File: config.mk
export PLATFORM = asap7
export DESIGN_NAME = bmem_line_adapter
export DESIGN_NICKNAME = d
export VERILOG_FILES = /design/src/rtl/bmem_pkg.sv /design/src/rtl/bmem_line_buffer.sv /design/src/rtl/bmem_line_adapter.sv
export SDC_FILE = /design/constraint.sdc
export NUM_CORES = 2
export LEC_CHECK = 0
export BUFFER_PORTS_ARGS = -buffer_cell BUFx2_ASAP7_75t_R
export CAP_MARGIN = 20
export CORE_UTILIZATION = 45
export CORNER = BC
export CTS_CLUSTER_DIAMETER = 10
export DETAILED_ROUTE_END_ITERATION = 16
export PLACE_DENSITY_LB_ADDON = 0.25
export RECOVER_POWER = 25
export SYNTH_ARGS = -nofsm -noshare
export SYNTH_HDL_FRONTEND = slang
export SYNTH_SLANG_ARGS = --single-unit
File: constraint.sdc
# times in ps, capacitances in fF
create_clock -name clk -period 2390 [get_ports clk]
set_input_delay 478 -clock clk [delete_from_list [all_inputs] [get_ports clk]]
set_output_delay 478 -clock clk [all_outputs]
set_load 0.5 [all_outputs]
File: src/rtl/bmem_pkg.sv
// Shared types and constants for the bmem line adapter and its line buffer.
package bmem_pkg;

  localparam int BEAT_WIDTH       = 64;
  localparam int BURST_LEN        = 4;
  localparam int LINE_WIDTH       = BEAT_WIDTH * BURST_LEN;
  localparam int LINE_OFFSET_BITS = $clog2(LINE_WIDTH / 8);

  typedef logic [LINE_WIDTH-1:0] line_t;
  typedef logic [BEAT_WIDTH-1:0] beat_t;

  typedef enum logic [2:0] {
    IDLE    = 3'd0,
    RD_CMD  = 3'd1,
    RD_DATA = 3'd2,
    WR_DATA = 3'd3,
    RESP    = 3'd4
  } bmem_adapter_state_t;

endpackage

File: src/rtl/bmem_line_buffer.sv
// One cache line of storage: whole-line load for writes, beat-indexed fill for
// reads and a beat-indexed read mux feeding the write burst.
module bmem_line_buffer #(
  parameter int BEAT_WIDTH = 64,
  parameter int BURST_LEN  = 4,
  parameter int IDX_W      = $clog2(BURST_LEN)
) (
  input  logic                            clk,
  input  logic                            rst,
  input  logic                            load,
  input  logic [BEAT_WIDTH*BURST_LEN-1:0] load_line,
  input  logic                            we,
  input  logic [IDX_W-1:0]                widx,
  input  logic [BEAT_WIDTH-1:0]           wbeat,
  input  logic [IDX_W-1:0]                ridx,
  output logic [BEAT_WIDTH-1:0]           rbeat,
  output logic [BEAT_WIDTH*BURST_LEN-1:0] line
);

  logic [BEAT_WIDTH*BURST_LEN-1:0] line_r;

  // Line storage; a full-line load wins over a single-beat fill.
  always_ff @(posedge clk or posedge rst) begin
    if (rst) begin
      line_r <= '0;
    end else if (load) begin
      line_r <= load_line;
    end else if (we) begin
      line_r[int'(widx)*BEAT_WIDTH +: BEAT_WIDTH] <= wbeat;
    end
  end

  assign rbeat = line_r[int'(ridx)*BEAT_WIDTH +: BEAT_WIDTH];
  assign line  = line_r;

endmodule

File: src/rtl/bmem_line_adapter.sv
// CPU-side bmem initiator: turns one 256-bit line read/write into a bmem
// command plus 4-beat burst, one transaction outstanding at a time.
module bmem_line_adapter #(
  parameter int ADDR_WIDTH = 32,
  parameter int BEAT_WIDTH = bmem_pkg::BEAT_WIDTH,
  parameter int BURST_LEN  = bmem_pkg::BURST_LEN
) (
  input  logic                            clk,
  input  logic                            rst,
  input  logic [ADDR_WIDTH-1:0]           dfp_addr,
  input  logic                            dfp_read,
  input  logic                            dfp_write,
  input  logic [BEAT_WIDTH*BURST_LEN-1:0] dfp_wdata,
  output logic [BEAT_WIDTH*BURST_LEN-1:0] dfp_rdata,
  output logic                            dfp_resp,
  output logic [ADDR_WIDTH-1:0]           bmem_addr,
  output logic                            bmem_read,
  output logic                            bmem_write,
  output logic [BEAT_WIDTH-1:0]           bmem_wdata,
  input  logic                            bmem_ready,
  input  logic [ADDR_WIDTH-1:0]           bmem_raddr,
  input  logic [BEAT_WIDTH-1:0]           bmem_rdata,
  input  logic                            bmem_rvalid
);

  import bmem_pkg::*;

  localparam int LINE_W   = BEAT_WIDTH * BURST_LEN;
  localparam int OFFSET_W = $clog2(LINE_W / 8);
  localparam int CNT_W    = $clog2(BURST_LEN);
  localparam logic [ADDR_WIDTH-1:0] OFFSET_MASK = ADDR_WIDTH'((1 << OFFSET_W) - 1);
  localparam logic [CNT_W-1:0]      LAST_BEAT   = CNT_W'(BURST_LEN - 1);
  localparam logic [CNT_W-1:0]      CNT_ONE     = CNT_W'(1);

  bmem_adapter_state_t   state_r, state_s;
  logic [CNT_W-1:0]      cnt_r, cnt_s;
  logic [ADDR_WIDTH-1:0] addr_r, addr_s;
  logic                  read_r, read_s;
  logic                  write_r, write_s;
  logic [BEAT_WIDTH-1:0] wdata_r, wdata_s;
  logic                  resp_r, resp_s;
  logic [LINE_W-1:0]     rdata_r, rdata_s;

  logic                  buf_load_s;
  logic                  buf_we_s;
  logic [CNT_W-1:0]      buf_ridx_s;
  logic [BEAT_WIDTH-1:0] buf_rbeat_s;
  logic [LINE_W-1:0]     buf_line_s;
  logic [LINE_W-1:0]     merged_line_s;
  logic [ADDR_WIDTH-1:0] aligned_addr_s;
  logic                  addr_hit_s;

  assign aligned_addr_s = dfp_addr & ~OFFSET_MASK;
  assign addr_hit_s     = bmem_rvalid && (bmem_raddr == addr_r);
  // Write bursts preload the beat after the one currently on the bus.
  assign buf_ridx_s     = cnt_r + CNT_ONE;

  bmem_line_buffer #(
    .BEAT_WIDTH(BEAT_WIDTH),
    .BURST_LEN (BURST_LEN),
    .IDX_W     (CNT_W)
  ) u_line_buffer (
    .clk      (clk),
    .rst      (rst),
    .load     (buf_load_s),
    .load_line(dfp_wdata),
    .we       (buf_we_s),
    .widx     (cnt_r),
    .wbeat    (bmem_rdata),
    .ridx     (buf_ridx_s),
    .rbeat    (buf_rbeat_s),
    .line     (buf_line_s)
  );

  // Completed read line: buffer contents with the beat arriving this cycle merged in.
  always_comb begin
    merged_line_s = buf_line_s;
    merged_line_s[int'(cnt_r)*BEAT_WIDTH +: BEAT_WIDTH] = bmem_rdata;
  end

  // Next-state and next-output logic; outputs are computed for the next state.
  always_comb begin
    state_s    = state_r;
    cnt_s      = cnt_r;
    addr_s     = addr_r;
    read_s     = 1'b0;
    write_s    = 1'b0;
    wdata_s    = wdata_r;
    resp_s     = 1'b0;
    rdata_s    = rdata_r;
    buf_load_s = 1'b0;
    buf_we_s   = 1'b0;
    case (state_r)
      IDLE: begin
        if (dfp_write) begin
          state_s    = WR_DATA;
          addr_s     = aligned_addr_s;
          cnt_s      = {CNT_W{1'b0}};
          buf_load_s = 1'b1;
          write_s    = 1'b1;
          wdata_s    = dfp_wdata[BEAT_WIDTH-1:0];
        end else if (dfp_read) begin
          state_s = RD_CMD;
          addr_s  = aligned_addr_s;
          cnt_s   = {CNT_W{1'b0}};
          read_s  = 1'b1;
        end else begin
          state_s = IDLE;
        end
      end
      RD_CMD: begin
        if (bmem_ready) begin
          state_s = RD_DATA;
          cnt_s   = {CNT_W{1'b0}};
        end else begin
          read_s = 1'b1;
        end
      end
      RD_DATA: begin
        if (addr_hit_s) begin
          buf_we_s = 1'b1;
          if (cnt_r == LAST_BEAT) begin
            state_s = RESP;
            resp_s  = 1'b1;
            rdata_s = merged_line_s;
            cnt_s   = {CNT_W{1'b0}};
          end else begin
            cnt_s = cnt_r + CNT_ONE;
          end
        end else begin
          state_s = RD_DATA;
        end
      end
      WR_DATA: begin
        if (bmem_ready) begin
          if (cnt_r == LAST_BEAT) begin
            state_s = RESP;
            resp_s  = 1'b1;
            cnt_s   = {CNT_W{1'b0}};
          end else begin
            write_s = 1'b1;
            cnt_s   = cnt_r + CNT_ONE;
            wdata_s = buf_rbeat_s;
          end
        end else begin
          write_s = 1'b1;
        end
      end
      RESP: begin
        state_s = IDLE;
      end
      default: begin
        state_s = IDLE;
      end
    endcase
  end

  // State, counter, latched address and registered outputs.
  always_ff @(posedge clk or posedge rst) begin
    if (rst) begin
      state_r <= IDLE;
      cnt_r   <= {CNT_W{1'b0}};
      addr_r  <= {ADDR_WIDTH{1'b0}};
      read_r  <= 1'b0;
      write_r <= 1'b0;
      wdata_r <= {BEAT_WIDTH{1'b0}};
      resp_r  <= 1'b0;
      rdata_r <= {LINE_W{1'b0}};
    end else begin
      state_r <= state_s;
      cnt_r   <= cnt_s;
      addr_r  <= addr_s;
      read_r  <= read_s;
      write_r <= write_s;
      wdata_r <= wdata_s;
      resp_r  <= resp_s;
      rdata_r <= rdata_s;
    end
  end

  assign dfp_rdata  = rdata_r;
  assign dfp_resp   = resp_r;
  assign bmem_addr  = addr_r;
  assign bmem_read  = read_r;
  assign bmem_write = write_r;
  assign bmem_wdata = wdata_r;

endmodule

==> impl_metrics.ini <==
[yosys]
syn_area_per_cell_um2 = 0.1543
synth_top_area_frac = 0.5121
synthFlopType = DFFASRHQNx1
synth.largest_area_cell = DFFASRHQNx1
ys_seq_area_frac = 0.5121
ys_types = 27
synthCells = 2931
async_flop_share = 1.000
ys_ff_latch = 611
netlist_area_um2 = 452.3
synth_warnings = 1
synthTopCellsByArea = DFFASRHQNx1 (51%), AOI22x1 (10%), INVx1 (5.4%), NAND2x1 (5.2%), OA21x2 (5.1%)

[sta]
fin_skew_ps = 9.927
holdWs_ps = 27.01
hold_violations = 0
final_max_slew_viol_count = 316
post-route-period-util = 0.3890
max_slew_margin = -0.4734
period_needed_ps = 929.7
worstMarginPinSlew_ps = 471.5
fmax_mhz = 1076
finalSetupTns_ps = 0
finalSetupViolCount = 0
rsz0062_at_grt = no

[die]
io_pins = 745
die-area_mm2 = 0.001136
die_h_um = 33.70
rows = 117
core_um2 = 999.6
initial_core_util = 0.4524
die_w_um = 33.70

[setup_path]
startpoint_type = primary input
cp_max_fo = 68
required_ps = 2446
max_stage_delay_ps = 96
cp_slowest_cell = OR5x2
setup.worst_path.end_class = flip-flop
critical_path_class = in -> reg
crit_path_frequent_cell = BUFx6f
path_cells = BUFx2 -> XNOR2x1 -> OR4x1 -> OR5x1 -> OR5x2 -> BUFx6f -> BUFx16f -> BUFx6f -> NAND2x1 -> OA21x2
crit_arrival_ps = 985
r2r_slack_ps = 1819

[grt]
grt_max_degree = 119
gr-total-overflow = 0
first_global_vias = 30990
grt_pass1_wl_um = 20140
track_usage = 0.1437

[place]
portBuffers = 734
place_hpwl_um = 9274
gp_congestion = 0.6021

[pwr]
ir_drop_uv = 971.2
p_per_area_mw_per_mm2 = 2930
leakage_nw = 296.3

[cts]
worstSkewPairLatency_ps = 74
cts_buffers = 36
cts_root_buf = BUFx8
cts_resized = 0
clkTransAtPathRegs_ps = 22
cts_tree = done
clk_path_buf_depth = 3
cts_sinks = 611
ctsHoldBuffers = 0
h-tree-depth = 2
cts_setup_buffers = 0

[worst_hold_path]
hold_class = reg -> reg

[finish]
fin_nets = 4494
final_cell_mix = BUFx2 (745), DFFASRHQNx1 (611), TIEHIx1 (611), INVx1 (553), AOI22x1 (320)
final_common_cell = BUFx2
final-seq-area_um2 = 231.6
nFillCells = 5287
drive_above_1_share = 0.3030
utilization = 0.5415
syn2layout_area_growth_pct = 19.68
multi_input_area_um2 = 176.6
antenna_cells = 0

[detailed_routing]
viasPerCell = 8.076
vias = 35690
antenna_left = 0
avgRoutedWirePerCell_um = 3.184
route.detailed.drc = 0
drt_wl_total_um = 14070
drtIter0Drc = 1150
drtPass1Iterations = 5

[status]
status = finished with violations
violations = max-capacitance violations, max-slew violations

[job]
maxCapViolCount = 3
==> layout make-up <==
| class | instances | share of cell area |
|---|---|---|
| flip-flops and latches | 611 | 0.4279 |
| inverters | 554 | 0.04480 |
| clock buffers | 47 | 0.02327 |
| tie cells | 616 | 0.04978 |
| well taps | 293 | 0.01578 |
| multi-input cells | 1512 | 0.3263 |
| clock inverters | 13 | 0.004067 |
| repair buffers | 773 | 0.1081 |
==> logic make-up after synthesis <==
family	count (synthesis)	share of synthesized area
AO/OA/AOI/OAI	996	0.2853
buffers and inverters	806	0.09826
XOR/XNOR	20	0.007254
other	2	0.0001934
AND/OR/NAND/NOR	496	0.09684
flip-flops	611	0.5121
==> worst max-delay path: cells and delay by family <==
kind            cells  cell delay [ps]
simple gates        4              192
buf+inv             4              137
compound gates      1               19
xor+xnor            1               16
==> synth_stat cells (6+ instances only) <==
cell         instances
OR5x1                9
XNOR2x2             13
BUFx2              202
BUFx3               18
INVx1              554
NOR2x1              13
BUFx6f               6
AND3x1             112
AO21x1              32
NAND2x1            267
AND2x2               6
OR3x1               75
OAI22x1            131
OR4x1               10
BUFx4f              26
OA211x2            151
AOI22x1            320
OA21x2             227
DFFASRHQNx1        611
AO221x1            130
==> routing by layer <==
metal / GRT usage / vias to the layer above / routed length [um]
M1: - / 11830 / -
M2: 0.3242 / 19850 / 4487
M3: 0.2778 / 3466 / 6494
M4: 0.06439 / 536 / 2326
M5: 0.04593 / 12 / 754
M6: 0 / 6 / 4
M7: 0 / - / 0
==> report_power, final <==
part | internal, mW | total (mW) | switching, mW
Clock | 0.152 | 0.297 | 0.146
Sequential | 0.516 | 0.620 | 0.104
Combinational | 0.342 | 0.668 | 0.326
Total | 1.01 | 1.59 | 0.576
==> path summary, 6_finish.rpt <==
kind                       depth (start not counted)                 endpoint                     from
setup / recovery                                  10           dfp_rdata[207]           bmem_raddr[21]
min in group asynchronous                          2  u_line_buffer.line[101]                      rst
hold reg to reg                                    1           dfp_rdata[160]  u_line_buffer.line[160]
setup reg to reg                                   9           dfp_rdata[207]            bmem_addr[10]
hold / removal                                     1           dfp_rdata[160]  u_line_buffer.line[160]
max in group asynchronous                          5            dfp_rdata[38]                      rst
==> sequential cells by signal, summed over array words and instances, names as in the netlist <==
register            cells
cnt_r                   2
u_line_buffer.line    256
bmem_write              1
state_r                 3
dfp_rdata             256
bmem_wdata             64
dfp_resp                1
bmem_read               1
bmem_addr              27
==> stage by stage <==
step	setup WS (ps)	std cells	instance area, um^2	power (mW)
global placement	1487	4353	525.4	1.280
CTS	1562	4413	540.2	1.577
floorplan	733.5	3545	479.1	1.185
detailed placement	1491	4353	525.4	1.286
finish	1460	4419	541.3	1.586
global route	1470	4419	541.3	1.629
No activity file was read; power rests on OpenSTA's default activity.
